`config.mk`:
```
export PLATFORM = asap7
export DESIGN_NAME = inputdev_flat
export DESIGN_NICKNAME = d
export VERILOG_FILES = /design/src/rtl/io_pkg.sv /design/src/rtl/inputdev_if.sv /design/src/rtl/inputdev_debouncer.sv /design/src/rtl/inputdev.sv /design/src/flat_wrapper.sv
export SDC_FILE = /design/constraint.sdc
export NUM_CORES = 1
export LEC_CHECK = 0
export BUFFER_PORTS_ARGS = -buffer_cell BUFx2_ASAP7_75t_R
export CAP_MARGIN = 10
export CORE_MARGIN = 1.2
export CORE_UTILIZATION = 35
export CORNER = BC
export DETAILED_ROUTE_END_ITERATION = 8
export GPL_ROUTABILITY_DRIVEN = 0
export SETUP_SLACK_MARGIN = 30.0
export SLEW_MARGIN = 20
export SYNTH_ARGS = -nofsm -noshare
export SYNTH_HDL_FRONTEND = slang
export SYNTH_SLANG_ARGS = --single-unit
```
`constraint.sdc`:
```
# times in ps, capacitances in fF
create_clock -name clk -period 510 [get_ports clk]
set_input_delay 102 -clock clk [delete_from_list [all_inputs] [get_ports clk]]
set_output_delay 102 -clock clk [all_outputs]
set_load 5 [all_outputs]
```
`src/rtl/io_pkg.sv`:
```
// io_pkg: register map shared by the microsystem bridge I/O devices.
//   IO_STATE/IO_FLAGS/IO_CTRL/IO_RAW : two-bit register select offsets
//   IO_CTRL_IE_BIT                   : interrupt-enable bit inside CTRL
//   io_word_t                        : bridge data word
//   io_flags_next                    : W1C sticky-flag update, set wins
package io_pkg;

    localparam int unsigned IO_DATA_W = 32;

    localparam logic [1:0] IO_STATE = 2'b00;
    localparam logic [1:0] IO_FLAGS = 2'b01;
    localparam logic [1:0] IO_CTRL  = 2'b10;
    localparam logic [1:0] IO_RAW   = 2'b11;

    localparam int unsigned IO_CTRL_IE_BIT = 0;

    typedef logic [IO_DATA_W-1:0] io_word_t;

    // Clear bits are applied before set bits are ORed in, so an event on the
    // same edge as a W1C write survives.
    function automatic io_word_t io_flags_next(input io_word_t flags,
                                               input io_word_t clr,
                                               input io_word_t set);
        return (flags & ~clr) | set;
    endfunction

endpackage

```
`src/rtl/inputdev_if.sv`:
```
// inputdev_if: bridge-side register port of the input device.
//   weIn : write strobe          addr : register select
//   din  : CPU write data        dout : combinational read data
//   irq  : level interrupt request
// master = bridge/CPU side, slave = device side.
interface inputdev_if;
    import io_pkg::*;

    logic       weIn;
    logic [1:0] addr;
    io_word_t   din;
    io_word_t   dout;
    logic       irq;

    modport master (output weIn, output addr, output din, input dout, input irq);
    modport slave  (input weIn, input addr, input din, output dout, output irq);

endinterface

```
`src/rtl/inputdev_debouncer.sv`:
```
// debouncer: 2-flop synchroniser plus whole-word debounce.
//   clk, reset    : clock, asynchronous active-high reset
//   raw           : asynchronous input levels
//   sync_o        : synchronised (not debounced) sample
//   stable_o      : debounced value
//   stable_next_o : value stable_o takes on the next edge (lets the parent
//                   flag a change on the same edge stable_o moves)
module debouncer #(
    parameter int unsigned WIDTH           = 32,
    parameter int unsigned DEBOUNCE_CYCLES = 16,
    parameter int unsigned CNT_W           = 16
) (
    input  logic             clk,
    input  logic             reset,
    input  logic [WIDTH-1:0] raw,
    output logic [WIDTH-1:0] sync_o,
    output logic [WIDTH-1:0] stable_o,
    output logic [WIDTH-1:0] stable_next_o
);

    // The edge that loads cand is itself the first matching sample, so the
    // count saturates at DEBOUNCE_CYCLES-2; with DEBOUNCE_CYCLES==1 stable
    // follows sync directly. Total: DEBOUNCE_CYCLES identical samples.
    localparam logic [CNT_W-1:0] CNT_SAT =
        (DEBOUNCE_CYCLES >= 2) ? CNT_W'(DEBOUNCE_CYCLES - 2) : '0;

    logic [WIDTH-1:0] meta;
    logic [WIDTH-1:0] sync;
    logic [WIDTH-1:0] cand;
    logic [WIDTH-1:0] cand_nx;
    logic [WIDTH-1:0] stable;
    logic [WIDTH-1:0] stable_nx;
    logic [CNT_W-1:0] cnt;
    logic [CNT_W-1:0] cnt_nx;

    always_comb begin
        cand_nx   = cand;
        cnt_nx    = cnt;
        stable_nx = stable;
        if (sync != cand) begin
            cand_nx = sync;
            cnt_nx  = '0;
            if (DEBOUNCE_CYCLES == 1) begin
                stable_nx = sync;
            end
        end else if (cnt < CNT_SAT) begin
            cnt_nx = cnt + CNT_W'(1);
        end else begin
            stable_nx = cand;
        end
    end

    always_ff @(posedge clk or posedge reset) begin
        if (reset) begin
            meta   <= '0;
            sync   <= '0;
            cand   <= '0;
            cnt    <= '0;
            stable <= '0;
        end else begin
            meta   <= raw;
            sync   <= meta;
            cand   <= cand_nx;
            cnt    <= cnt_nx;
            stable <= stable_nx;
        end
    end

    assign sync_o        = sync;
    assign stable_o      = stable;
    assign stable_next_o = stable_nx;

endmodule

```
`src/rtl/inputdev.sv`:
```
// inputdev: memory-mapped input device on the microsystem bridge.
//   clk, reset : clock, asynchronous active-high reset
//   sw         : raw 32-bit switch/button levels
//   bus        : bridge register port (weIn, addr, din, dout, irq)
// Registers: STATE (debounced, RO), FLAGS (sticky change, W1C),
//            CTRL (bit0 = IE), RAW (synchronised sample, RO).
// irq = IE & |FLAGS.
module inputdev
    import io_pkg::*;
#(
    parameter int unsigned DEBOUNCE_CYCLES = 16,
    parameter int unsigned CNT_W           = 16
) (
    input  logic        clk,
    input  logic        reset,
    input  logic [31:0] sw,
    inputdev_if.slave   bus
);

    io_word_t sync_w;
    io_word_t stable_w;
    io_word_t stable_nx_w;
    io_word_t flags;
    io_word_t clr;
    logic     ctrl_ie;

    debouncer #(
        .WIDTH          (IO_DATA_W),
        .DEBOUNCE_CYCLES(DEBOUNCE_CYCLES),
        .CNT_W          (CNT_W)
    ) u_debouncer (
        .clk          (clk),
        .reset        (reset),
        .raw          (sw),
        .sync_o       (sync_w),
        .stable_o     (stable_w),
        .stable_next_o(stable_nx_w)
    );

    always_comb begin
        clr = '0;
        if (bus.weIn && (bus.addr == IO_FLAGS)) begin
            clr = bus.din;
        end
    end

    always_ff @(posedge clk or posedge reset) begin
        if (reset) begin
            flags   <= '0;
            ctrl_ie <= 1'b0;
        end else begin
            flags <= io_flags_next(flags, clr, stable_w ^ stable_nx_w);
            if (bus.weIn && (bus.addr == IO_CTRL)) begin
                ctrl_ie <= bus.din[IO_CTRL_IE_BIT];
            end
        end
    end

    always_comb begin
        bus.dout = '0;
        case (bus.addr)
            IO_STATE: bus.dout = stable_w;
            IO_FLAGS: bus.dout = flags;
            IO_CTRL:  bus.dout[IO_CTRL_IE_BIT] = ctrl_ie;
            IO_RAW:   bus.dout = sync_w;
            default:  bus.dout = '0;
        endcase
    end

    assign bus.irq = ctrl_ie & (|flags);

endmodule
```
`src/flat_wrapper.sv`:
```
// flat-port wrapper written by rule: the top's interface ports become plain ports
module inputdev_flat import io_pkg::*;
#(
    parameter int unsigned DEBOUNCE_CYCLES = 16,
    parameter int unsigned CNT_W           = 16
)
  (clk, reset, sw, bus_weIn, bus_addr, bus_din, bus_dout, bus_irq);
  inputdev_if bus_i ();
  input  logic clk;
  input  logic reset;
  input  logic [31:0] sw;
  input wire logic [$bits(bus_i.weIn)-1:0] bus_weIn;
  input wire logic [$bits(bus_i.addr)-1:0] bus_addr;
  input wire logic [$bits(bus_i.din)-1:0] bus_din;
  output wire logic [$bits(bus_i.dout)-1:0] bus_dout;
  output wire logic [$bits(bus_i.irq)-1:0] bus_irq;
  assign bus_i.weIn = bus_weIn;
  assign bus_i.addr = bus_addr;
  assign bus_i.din = bus_din;
  assign bus_dout = bus_i.dout;
  assign bus_irq = bus_i.irq;
  inputdev #(.DEBOUNCE_CYCLES(DEBOUNCE_CYCLES), .CNT_W(CNT_W)) u_core (.clk(clk), .reset(reset), .sw(sw), .bus(bus_i));
endmodule
```
Yosys cells after proc, flatten, opt, wreduce, memory -nomap -nowiden
Index checks and enable logic that the tools add are counted.
{"block": "totals", "out_inout_bits": 33, "inputBits": 69, "wordCells": 30, "reg_bits": 177}
{"block": "classes", "muxes": 7, "n_addsub": 1, "order_cmp": 1, "n_eq_ne": 4, "reduce_logical": 5, "bitwise_logic": 5}
{"operator": "$mux W32", "count": 3}
{"operator": "$pmux W31 S3", "count": 1}
{"operator": "$and A32 B32 Y32", "count": 1}
{"operator": "$mux W16", "count": 2}
{"operator": "$ne A32 B32 Y1", "count": 1}
{"operator": "$not A32 Y32", "count": 1}
{"operator": "$or A32 B32 Y32", "count": 1}
{"operator": "$reduce_or A32 Y1", "count": 1}
{"operator": "$xor A32 B32 Y32", "count": 1}
{"operator": "$add A16 B1 Y16 const B", "count": 1}
{"operator": "$lt A16 B4 Y1 const B", "count": 1}
{"operator": "$eq A2 B2 Y1 const B", "count": 2}
{"operator": "$pmux W1 S4", "count": 1}
{"operator": "$eq A2 B1 Y1 const B", "count": 1}
{"operator": "$logic_and A1 B1 Y1", "count": 2}
{"operator": "$logic_not A2 Y1", "count": 1}
{"operator": "$reduce_bool A2 Y1", "count": 1}
{"operator": "$and A1 B1 Y1", "count": 1}

Depth between registers and ports, before layout
Gate-level depths: netlist of run 1.
{"block": "depth", "ltp_word": 6, "depth_mapped": 7, "depth_no_buf": 5}

Hierarchy
Synthesis of run 1 repeated with hierarchy kept, for this count alone.
{"block": "hier_totals", "hier_cells": 688, "hier_area_um2": 116.115}
{"module": "debouncer", "seq_area_each_um2": 54.588, "area_each_um2": 79.388, "instances": 1, "cells_per_inst": 424}
{"module": "inputdev", "seq_area_each_um2": 12.510, "area_each_um2": 36.727, "instances": 1, "cells_per_inst": 264}

Worst setup path after synthesis of run 1
No wires, ideal clock.
{"block": "synth_timing", "kind": "input-to-output", "startpoint": "input port bus_addr[1]", "endpoint": "output port bus_dout[27]", "path_stages": 5, "arrival_ps": 218.7, "setup_slack_ps": 189.3, "required_time_ps": 408.0, "path_buffers": 2, "path_cell_list": "BUFx2 INVx1 BUFx2 NAND2x1 AO32x1"}
{"block": "synth_via", "elab_chain_cells": 2, "word_cells_on_any_way": 4, "classes_between": "eq/ne: 2; mux: 1; reduce/logical: 1"}
{"item": "start, declared", "line_no": "flat_wrapper.sv:13", "text": "input wire logic [$bits(bus_i.addr)-1:0] bus_addr;"}
{"item": "$eq A2 B2 Y1 (tied with other cells)", "line_no": "inputdev.sv:61", "text": "case (bus.addr)"}
{"item": "$pmux W31 S3 (*)", "line_no": "inputdev.sv:61"}
{"item": "end, declared", "line_no": "flat_wrapper.sv:15", "text": "output wire logic [$bits(bus_i.dout)-1:0] bus_dout;"}
Every way passes the cells marked *; elsewhere a longest branch is shown, timed or not.

Final worst setup path of run 1
{"block": "layout_timing", "startpoint": "input port bus_addr[0]", "endpoint": "output port bus_dout[12]"}
Same word-level chain as after synthesis.

==> results of run 1 <==
-- kinds of logic after synthesis --
group,synth area share
flops,0.567
simple gates,0.129
buf+inv,0.0690
compound gates,0.122
xor+xnor,0.113
other cells,0.000370
-- placed cells by master (no fill, tap or decap) --
master,n
AND4x1,12
BUFx2,101
AND5x1,36
AO21x2,5
BUFx8,2
CKINVDCx6p67,4
AND4x2,2
DFFASRHQNx1,177
INVx4,2
OR2x4,1
AOI21x1,64
XNOR2x2,19
BUFx3,6
AO21x1,29
OR3x1,3
AO32x1,31
INVx3,1
OA21x2,2
BUFx4,1
NAND2x1,66
INVx1,99
BUFx12,1
TIEHIx1,177
INVx5,6
OR4x1,7
OR2x2,2
NOR2x1,22
XOR2x1,2
OR4x2,4
OA211x2,1
BUFx10,16
BUFx6f,2
XOR2x2,62
AND3x1,2
-- sequential cells by signal (all words and copies together), names as in the netlist --
signal	count
u_core.ctrl_ie	1
u_core.u_debouncer.cand	32
u_core.u_debouncer.cnt	16
u_core.flags	32
u_core.u_debouncer.stable_o	32
u_core.u_debouncer.sync_o	32
u_core.u_debouncer.meta	32
-- how the worst max path moves through the flow --
| stage | to |
|---|---|
| floorplan | u_core.ctrl_ie$_DFFE_PP0P_ |
| global placement | bus_dout[12] |
| detailed placement | bus_dout[17] |
| CTS | bus_dout[12] |
| global route | bus_dout[12] |
| finish | bus_dout[12] |
-- power groups by stage --
stage | logic, W | clock network (W) | registers [W]
2_1_floorplan | 0.000110 | 0 | 0.000412
3_3_place_gp | 0.000146 | 0 | 0.000413
3_5_place_dp | 0.000146 | 0 | 0.000414
4_1_cts | 0.000146 | 0.000470 | 0.000405
5_1_grt | 0.000153 | 0.000485 | 0.000406
6_report | 0.000146 | 0.000462 | 0.000405
-- area by class of cell --
cell class | count | area (sq um) | share of cell area
sequential | 177 | 67.1 | 0.477
timing repair buffer | 109 | 8.18 | 0.0582
clock inverter | 12 | 2.19 | 0.0156
tie | 177 | 7.74 | 0.0551
inverter | 100 | 4.40 | 0.0313
multi-input combinational | 372 | 43.1 | 0.306
clock buffer | 20 | 3.95 | 0.0281
tap | 134 | 3.91 | 0.0278
-- worst max-delay path, cell delays in order --
cell and delay [ps]:
BUFx2 46, NOR2x1 20, BUFx3 34, AO32x1 33
BUFx2 20
-- metrics by stage --
stage          utilization  total power, W  hold WS (ps)  setup WS [ps]  instances
2_1_floorplan            -        0.000522          30.8           74.5        865
3_3_place_gp         0.406        0.000559          30.9            149       1069
3_5_place_dp         0.406        0.000560          31.2            146       1069
4_1_cts              0.424         0.00102          28.0            145       1101
5_1_grt              0.424         0.00104          27.4            137       1101
6_report             0.424         0.00101          27.6            143       1101
-- per-layer routing --
metal / GRT usage / vias up / share of wire
M1: - / 2645 / -
M2: 0.175 / 4378 / 0.40
M3: 0.142 / 425 / 0.48
M4: 0.0213 / 85 / 0.082
M5: 0.0221 / 0 / 0.035
M6: 0 / 0 / 0
M7: 0 / - / 0
==> results, run 1 <==
- The flow ran to the end, and the final reports show no timing, DRC or antenna violations.
- CTS placed an instance of BUFx4 at the clock tree root.
- Derived from the worst setup path, the maximum achievable clock frequency is 2720 MHz.
- The initialized floorplan defines 67 standard-cell rows.
- The number of hold violations in the final report is 0.
- The clock reaches the later pin of the worst-skew pair after 65 ps.
- The worst setup path is launched from a primary input.
- The number of vias after detailed routing is 7,533.
- Cell internal power was estimated by the tool at 0.000685 W.
- The number of synthesized register bits is 177.
- The net count of the finished layout is 1,023.
- Dividing the detail-routed wire length by the instance count gives 2.36 um.
- Buffers inserted during clock tree synthesis total 17.
- The synthesized netlist cell count is 689.
- The floorplan step set the die width to 20.8 um.
- The ratio of cells with drive above 1 in the final layout is 0.248.
- The class of the most critical hold timing path is reg2reg.
- Among all cell types in the netlist, the one instantiated most often is DFFASRHQNx1.
- The number of gates resized after CTS is 0.
- The vertical die dimension is 20.8 um.
- The smallest clock period supported by the final layout is computed as 367 ps.
- The launch instance of the worst min-delay path is u_core.u_debouncer.meta[3]$_DFF_PP0_.
- In the final timing run, aggregate negative setup slack is 0 ps.
- The clock arrives with 5.25 ps of skew.
- The post-detailed-route count of antenna-violating nets is 0.
- The M3 routed wirelength is 1.26 mm.
- After synthesis, the netlist uses 27 different library cells.
- The sort of element at the end of the critical path is an output port.
- After legalization and detailed placement, the total HPWL measured 1.82 mm.
- Setup repair after global routing left no endpoint under its margin.
- For hold timing, the worst endpoint is u_core.u_debouncer.sync_o[3]$_DFF_PP0_.
- The net switching power is 0.000328 W.
- The share of total power dissipated in combinational logic is 0.144.
- The filler cells instantiated in the layout total 1,648.
- Of all nets on the critical path, the largest fanout is 35.
- The aggregate routed wire length is 2.60 mm.
- The sequential share of the synthesized area is 0.567.
- The prevailing post-synth register cell is DFFASRHQNx1.
- The final count of negative-setup-slack endpoints is 0.
- Clock-pin slew was measured on the worst setup and hold paths at 15 ps.
- Max-cap violations in this run came to 0.
- For this run the aggregate overflow at the end of global routing stands at 0.
- The residual DRC count is 0.
- The worst reg2reg path startpoint is u_core.u_debouncer.sync_o[30]$_DFF_PP0_.
- The number of port buffers is 101.
- The startpoint-to-endpoint class of the critical path is in2out.
- The core footprint is 331 sq um.
- Buffers inserted to repair hold after CTS numbered 0.
- The total number of yosys warnings is 1.
- The share of total power dissipated in the clock network is 0.457.
- In this run, the number of DRC markers left after iteration 0 of detailed routing was 163.
- The repair_antennas step left the layout with diodes totalling 0.
- A synthesized cell averages 0.172 sq um.
- Of the total power, the share spent switching nets is 0.324.
- In this run the register-to-register setup slack is 181 ps.
- In the global route stage, overall resource usage came out at 0.0734.
- Tracing the worst setup path back leads to its startpoint at bus_addr[0].
- In this run the cell area measured after placement is 134 sq um.
- Power spread over the standard cell area amounts to 7210 mW/mm^2.
- The die footprint is 432 sq um.
- The CTS tree is done.
- The post-synthesis cell area is 118 sq um.
- The reported leakage power is 63.1 nW.
- The actual transition at the worst max-transition pin is 184 ps.
- The largest total area in the synthesized netlist belongs to DFFASRHQNx1.
- The post-route cell area is 141 sq um.
- VDD sags by at most 0.00228 V.
- The worst-case clock buffer depth is 2.
- Dividing the detail-routed via count by the number of cells gives 6.84.
- The number of global-route vias before repair is 6,734.
- The effective utilization at floorplan is 0.357.
- The relative slew slack is 0.425.
- Counting every sink on the clock net gives 177.
- The wire length on M2 is 1.03 mm.
- The max-slew violation count is 0.
- The area growth from synthesis to layout is 18.7%.
- For this run, the detailed router's first-pass iteration total came to 3.
- The top cell type's share of synthesized area is 0.567.
- In the post-synthesis netlist, the biggest area contributors are DFFASRHQNx1 57%, XOR2x2 8.4%, AOI21x1 6.3%, NAND2x1 4.9%, INVx1 3.7%.
- The number of placed I/O pins is 102.
- Data on the critical path is required at its endpoint by 408 ps.
- The wire length of the first global-routing pass is 3.90 mm.
- The H-tree was split into 4 levels.
- Of the available clock period, the critical path in the final layout requires 0.721.
- The worst register-to-register path ends at u_core.flags[12]$_DFF_PP0_.
- The sequential group share of total power is 0.400.
- The detailed-routed wire length on M4 is 213 um.
- After synthesis, the share of flip-flops with an asynchronous set or reset is 1.00.
- The depth of the worst hold-timing path is 1.
- Counting instances in the post-synthesis netlist gives the leading cell types as 177 x DFFASRHQNx1, 100 x INVx1, 66 x NAND2x1.
- The cell count of the worst reg-to-reg path is 5.
- In this run the post-CTS setup repair buffer count came out at 0.
- The worst path arrival time is 265 ps.
- The largest net degree at the start of global routing is 65.
Power figures use the tool's default switching activity.
==> run 2, diff against run 1 <==
==> constraint.sdc (replaced) <==
# times in ps, capacitances in fF
create_clock -name clk -period 300 [get_ports clk]
set_input_delay 60 -clock clk [delete_from_list [all_inputs] [get_ports clk]]
set_output_delay 60 -clock clk [all_outputs]
set_load 5 [all_outputs]
==> results, run 2 (same netlist as run 1, synthesis figures left out) <==
- The startpoint-to-endpoint class of the critical path is reg2out (was in2out).
- The area overhead of the layout relative to synthesis came to 23.0% (was 18.7%).
- Run status: finished clean (unchanged).
- The number of iterations in the first detailed-routing pass was 3 (unchanged).
- The clock group share of total power is 0.449 (was 0.457).
- The starting DRC count in detailed routing came to 158 (was 163).
- The net switching power is 0.000576 W (was 0.000328 W).
- The post-route cell area came to 146 sq um (was 141 sq um).
- The setup slack at placement is 41.9 ps (was 146 ps).
- The required time of the critical path came to 240 ps (was 408 ps).
- The element type at the critical path start is a flip-flop (was primary input).
- The residual DRC count is 0 (unchanged).
- The count of antenna diodes in the layout is 0 (unchanged).
- The library cell appearing most often on the critical path is AND4x1 (was BUFx2).
- The CTS tree is done (unchanged).
- The number of sinks on the clock net is 177 (unchanged).
- The kind of cell adding the most delay to the critical path is simple AND/OR/NAND/NOR gates (was buffers and inverters).
- The maximum level of the CTS H-tree is 4 (unchanged).
- The slack of the worst reg-to-reg path is 50 ps (was 181 ps).
- The max-cap violation count is 0 (unchanged).
- The number of cell rows was 67 (unchanged).
- The clock period could shrink to 281 ps.
- The first element of the critical path is u_core.flags[27]$_DFF_PP0_ (was bus_addr[0]).
- The vertical die dimension came to 20.8 um (unchanged).
- The internal power was 0.00116 W (was 0.000685 W).
- The launch instance of the worst min-delay path is sw[4] (was u_core.u_debouncer.meta[3]$_DFF_PP0_).
- The total power density per cell area was 11,900 mW/mm^2 (was 7210 mW/mm^2).
- The number of vias after detailed routing is 7,754 (was 7,533).
- The post-layout worst setup margin was 18.6 ps (was 143 ps).
- The average wire per standard cell was 2.24 um (was 2.36 um).
- The part of the total power dissipated in combinational logic came to 0.156 (was 0.144).
- The worst path arrival time came to 221 ps (was 265 ps).
- The maximum clock skew at final layout is 5.45 ps (was 5.25 ps).
- The later-pin clock latency in the skew report was 66 ps (was 65 ps).
- The worst reg2reg path startpoint is u_core.u_debouncer.sync_o[5]$_DFF_PP0_ (was u_core.u_debouncer.sync_o[30]$_DFF_PP0_).
- Cells along the critical path: AND4x1 > AND5x1 > AND4x1 > NOR2x1 > BUFx3 (was BUFx2 > NOR2x1 > BUFx3 > AO32x1 > BUFx2).
- The worst supply voltage drop on vdd came to 0.00477 V (was 0.00228 V).
- The wire length of the first global-routing pass came to 3.99 mm (was 3.90 mm).
- The largest driver fanout on the critical path was 2 (was 35).
- The cell with the largest stage delay on the worst path is DFFASRHQNx1 (was BUFx2).
- The root buffer cell is BUFx4 (unchanged).
- The post-detailed-route count of antenna-violating nets is 0 (unchanged).
- The final count of negative-setup-slack endpoints is 0 (unchanged).
- The aggregate routed wire length came to 2.60 mm (about the same).
- The CTS buffer count is 17 (unchanged).
- The number of placed I/O pins came to 102 (unchanged).
- The relative slew slack is 0.597 (was 0.425).
- The class of the most critical hold timing path is in2reg (was reg2reg).
- The number of buffer and inverter stages on the critical path came to 1 (was 3).
- The per-cell via count in the routed design is 6.70 (was 6.84).
- Highest-count cells in the layout ignoring fill and taps: 177 x DFFASRHQNx1, 177 x TIEHIx1, 134 x BUFx2, 99 x INVx1, 66 x NAND2x1 (was 177 x DFFASRHQNx1, 177 x TIEHIx1, 101 x BUFx2, 99 x INVx1, 66 x NAND2x1).
- The post-detailed-placement half-perimeter wirelength is 1.81 mm (was 1.82 mm).
- The max-slew violation count was 0 (unchanged).
- The largest net degree at the start of global routing is 57 (was 65).
- Based on the critical path, the design can be clocked at up to 3550 MHz.
- The reported leakage power was 67.6 nW (was 63.1 nW).
- The worst-case clock buffer depth is 2 (unchanged).
- The placed standard-cell area is 135 sq um (was 134 sq um).
- The die span in x came to 20.8 um (unchanged).
- The worst hold slack was 3.38 ps (was 27.6 ps).
- The actual transition at the worst max-transition pin is 129 ps (was 184 ps).
- The number of hold violations in the final report came to 0 (unchanged).
- The number of port buffers is 101 (unchanged).
- The final worst-path cycle share is 0.938.
- The switching fraction of total power is 0.332 (was 0.324).
- The number of global-route vias before repair is 7,183 (was 6,734).
- The ratio of cells with drive above 1 in the final layout is 0.291 (was 0.248).
- The die footprint is 432 sq um (unchanged).
- The sort of element at the end of the critical path is an output port (unchanged).
- The setup TNS is 0 ps (unchanged).
- The overall routing resource usage came to 0.0739 (was 0.0734).
- Unrepaired setup endpoints after global routing: yes (was no).
- The delay contributed by the slowest stage of the critical path is 46 ps (about the same).
- The clock transition at the registers of the reported paths was 17 ps (was 15 ps).
- The effective utilization at floorplan was 0.357 (unchanged).
- The number of nets in the finished design is 1,080 (was 1,023).
- The core footprint is 331 sq um (unchanged).
- The residual overflow from global routing is 0 (unchanged).
- The sequential group share of total power is 0.395 (was 0.400).
==> run 2: cell types whose count changed in the layout (fill, tap and decap cells not counted), sizes merged <==
cell / before / now
BUF: 129 / 184
CKINVDC: 4 / 6
==> run 2: final timing paths <==
kind,to,depth (start not counted)
max,bus_irq,5
min,u_core.u_debouncer.meta[4]$_DFF_PP0_,2
max reg2reg,u_core.flags[5]$_DFF_PP0_,5
min reg2reg,u_core.u_debouncer.sync_o[3]$_DFF_PP0_,1
max in group asynchronous,u_core.flags[23]$_DFF_PP0_,3
min in group asynchronous,u_core.u_debouncer.meta[9]$_DFF_PP0_,2
==> run 2: cell type report <==
class	count	area [sq um]
Inverter	100	4.42
Fill cell	1673	186
Tie cell	177	7.74
Clock buffer	18	3.60
Sequential cell	177	67.1
Multi-Input combinational cell	372	43.2
Tap cell	134	3.91
Timing Repair Buffer	166	12.7
Clock inverter	14	2.81
==> run 2: power groups by stage <==
stage / Sequential, W / Combinational, W / Clock [W]
finish: 0.000685 / 0.000270 / 0.000778
global route: 0.000687 / 0.000283 / 0.000815
CTS: 0.000685 / 0.000270 / 0.000790
detailed placement: 0.000703 / 0.000250 / 0
global placement: 0.000702 / 0.000249 / 0
floorplan: 0.000697 / 0.000187 / 0
==> run 2: routing by layer <==
layer | vias up | global-route usage | share of wire | wire length [um]
M1 | 2760 | - | - | -
M2 | 4457 | 0.173 | 0.39 | 1010
M3 | 457 | 0.149 | 0.50 | 1290
M4 | 80 | 0.0196 | 0.082 | 212
M5 | 0 | 0.0200 | 0.032 | 84
M6 | 0 | 0 | 0 | 0
M7 | - | 0 | 0 | 0
==> run 2: per-stage QoR <==
stage               total power [W]  utilization  instances
finish                      0.00173        0.440       1158
global route                0.00178        0.440       1158
CTS                         0.00175        0.439       1156
detailed placement         0.000952        0.408       1078
global placement           0.000951        0.408       1078
floorplan                  0.000884            -        865
==> run 2: repair_timing <==
item / 4_1_cts / 5_1_grt
endpoints found under the hold margin: 32 / 2
hold buffers: 32 / 2
pin swaps: 2 / 0
setup buffers: 14 / 0
endpoints found under the setup margin: 1 / 1
gates resized for setup: 2 / 0
==> run 3, diff against run 2 <==
--- a/config.mk
+++ b/config.mk
@@ -8,10 +8,11 @@
 export BUFFER_PORTS_ARGS = -buffer_cell BUFx2_ASAP7_75t_R
 export CAP_MARGIN = 10
 export CORE_MARGIN = 1.2
-export CORE_UTILIZATION = 35
+export CORE_UTILIZATION = 53
 export CORNER = BC
 export DETAILED_ROUTE_END_ITERATION = 8
 export GPL_ROUTABILITY_DRIVEN = 0
+export PLACE_DENSITY = 0.78
 export SETUP_SLACK_MARGIN = 30.0
 export SLEW_MARGIN = 20
 export SYNTH_ARGS = -nofsm -noshare
==> results, run 3 (same netlist as run 1, synthesis figures left out) <==
- The reported leakage power came to 68.4 nW (was 67.6 nW).
- The number of iterations in the first detailed-routing pass came to 4 (was 3).
- The total of fill cells in the finished design is 1,095 (was 1,673).
- The max-slew violation count was 0 (unchanged).
- The ratio of cells with drive above 1 in the final layout is 0.294 (was 0.291).
- Highest-count cells in the layout ignoring fill and taps: 177 x DFFASRHQNx1, 177 x TIEHIx1, 132 x BUFx2, 98 x INVx1, 66 x NAND2x1 (was 177 x DFFASRHQNx1, 177 x TIEHIx1, 134 x BUFx2, 99 x INVx1, 66 x NAND2x1).
- The vertical die dimension is 17.3 um (was 20.8 um).
- The class of the most critical hold timing path was in2reg (unchanged).
- The starting DRC count in detailed routing came to 243 (was 158).
- The effective utilization at floorplan is 0.547 (was 0.357).
- The number of placed I/O pins is 102 (unchanged).
- The setup TNS was 0 ps (unchanged).
- The sequential group share of total power is 0.395 (about the same).
- The root buffer cell was BUFx4 (unchanged).
- The die span in x is 17.3 um (was 20.8 um).
- The worst-case clock buffer depth is 2 (unchanged).
- The number of vias after detailed routing is 7,901 (was 7,754).
- The later-pin clock latency in the skew report is 63 ps (was 66 ps).
- The switching fraction of total power came to 0.300 (was 0.332).
- The startpoint-to-endpoint class of the critical path was reg2out (unchanged).
- The clock group share of total power came to 0.450 (was 0.449).
- The number of global-route vias before repair was 7,342 (was 7,183).
- The per-cell via count in the routed design came to 6.96 (was 6.70).
- The number of cell rows came to 54 (was 67).
- The maximum clock skew at final layout is 4.83 ps (was 5.45 ps).
- The element type at the critical path start is a flip-flop (unchanged).
- The count of antenna diodes in the layout is 0 (unchanged).
- The number of sinks on the clock net is 177 (unchanged).
- The maximum level of the CTS H-tree is 4 (unchanged).
- The core footprint is 217 sq um (was 331 sq um).
- The setup slack at placement is 34.5 ps (was 41.9 ps).
- The sort of element at the end of the critical path is an output port (unchanged).
- The residual overflow from global routing was 0 (unchanged).
- The final count of negative-setup-slack endpoints is 0 (unchanged).
- The number of hold violations in the final report is 0 (unchanged).
- The required time of the critical path is 240 ps (about the same).
- The post-detailed-placement half-perimeter wirelength is 1.72 mm (was 1.81 mm).
- The overall routing resource usage is 0.0990 (was 0.0739).
- The part of the total power dissipated in combinational logic is 0.156 (about the same).
- The aggregate routed wire length came to 2.43 mm (was 2.60 mm).
- The number of port buffers was 101 (unchanged).
- The net switching power is 0.000520 W (was 0.000576 W).
- The actual transition at the worst max-transition pin was 127 ps (was 129 ps).
- The shortest clock period the worst path allows after layout is 278 ps (was 281 ps).
- The internal power is 0.00122 W (was 0.00116 W).
- The worst supply voltage drop on vdd is 0.00404 V (was 0.00477 V).
- The final cell utilization of the core is 0.666 (was 0.440).
- The max-cap violation count is 0 (unchanged).
- The final worst-path cycle share is 0.926 (was 0.938).
- The CTS tree is done (unchanged).
- The area overhead of the layout relative to synthesis is 21.8% (was 23.0%).
- Run status: finished clean (unchanged).
- The largest driver fanout on the critical path was 2 (unchanged).
- The wire length of the first global-routing pass is 3.80 mm (was 3.99 mm).
- The fmax came to 3600 MHz (was 3550 MHz).
- The post-detailed-route count of antenna-violating nets is 0 (unchanged).
- The die footprint is 301 sq um (was 432 sq um).
- The average wire per standard cell came to 2.14 um (was 2.24 um).
- The largest net degree at the start of global routing is 61 (was 57).
- The clock transition at the registers of the reported paths came to 15 ps (was 17 ps).
- The number of nets in the finished design is 1,083 (was 1,080).
- The area used by sequential logic in the layout is 67.1 sq um (unchanged).
- The worst path arrival time is 218 ps (was 221 ps).
- The area of the multi-input gates is 43.2 sq um (unchanged).
- The CTS buffer count is 17 (unchanged).
- The residual DRC count is 0 (unchanged).
- The post-layout worst setup margin is 22.1 ps (was 18.6 ps).
- The relative slew slack is 0.602 (was 0.597).
- The total power density per cell area is 12,100 mW/mm^2 (was 11,900 mW/mm^2).
- Unrepaired setup endpoints after global routing: yes (unchanged).
[run 3: changes by cell type in the layout (fill, tap and decap cells not counted), moves of 2 or more]
cell / before / now
INVx5: 7 / 5
BUFx2: 134 / 132
BUFx8: 0 / 4
CKINVDCx5p33: 2 / 0
CKINVDCx6p67: 2 / 0
BUFx3: 29 / 33
INVx3: 0 / 2
[run 3: area by class of cell]
cell class,instances,area share
inverter,100,0.0308
clock inverter,9,0.00577
multi-input combinational,372,0.300
tap,108,0.0219
sequential,177,0.466
clock buffer,23,0.0315
tie,177,0.0537
timing repair buffer,169,0.0909
[run 3: what timing repair did]
item | CTS | global route
pin swaps | 3 | 2
setup endpoints to repair | 1 | 10
resized for setup | 2 | 1
hold endpoints to repair | 32 | 0
setup buffers | 12 | 6
hold buffers | 32 | 0
[run 3: final timing paths]
check,depth (start not counted),start,slack (ps),endpoint
setup / recovery,5,u_core.flags[11]$_DFF_PP0_,22,bus_irq
hold / removal,2,sw[5],7,u_core.u_debouncer.meta[5]$_DFF_PP0_
setup reg to reg,5,u_core.u_debouncer.sync_o[17]$_DFF_PP0_,55,u_core.flags[1]$_DFF_PP0_
hold reg to reg,1,u_core.u_debouncer.meta[31]$_DFF_PP0_,28,u_core.u_debouncer.sync_o[31]$_DFF_PP0_
max in group asynchronous,3,reset,189,u_core.u_debouncer.cnt[2]$_DFFE_PP0P_
min in group asynchronous,2,reset,11,u_core.u_debouncer.meta[24]$_DFF_PP0_
[run 3: layer usage]
layer  wire [um]  GRT usage
M7             0          0
M6             0          0
M5            81     0.0292
M4           264     0.0222
M3          1270      0.210
M2           813      0.223
[run 3: worst max-delay path, cell delays in order, from the launching register on]
cell and delay, ps:
DFFASRHQNx1 46, AND4x1 25, AND5x1 33, AND4x1 24, NOR2x1 9, BUFx3 18
[run 3: stage by stage]
stage	power, W	cells	hold WS [ps]	instance area, sq um
2_1_floorplan	0.000884	865	30.8	126
3_3_place_gp	0.000947	1053	30.9	135
3_5_place_dp	0.000949	1053	31.1	135
4_1_cts	0.00174	1129	5.29	144
5_1_grt	0.00178	1135	3.09	144
6_report	0.00174	1135	6.64	144
[run 3: power by group through the flow]
stage          combinational, W  sequential (W)  clock (W)
2_1_floorplan          0.000187        0.000697          0
3_3_place_gp           0.000245        0.000701          0
3_5_place_dp           0.000247        0.000702          0
4_1_cts                0.000266        0.000686   0.000786
5_1_grt                0.000281        0.000687   0.000813
6_report               0.000270        0.000685   0.000781
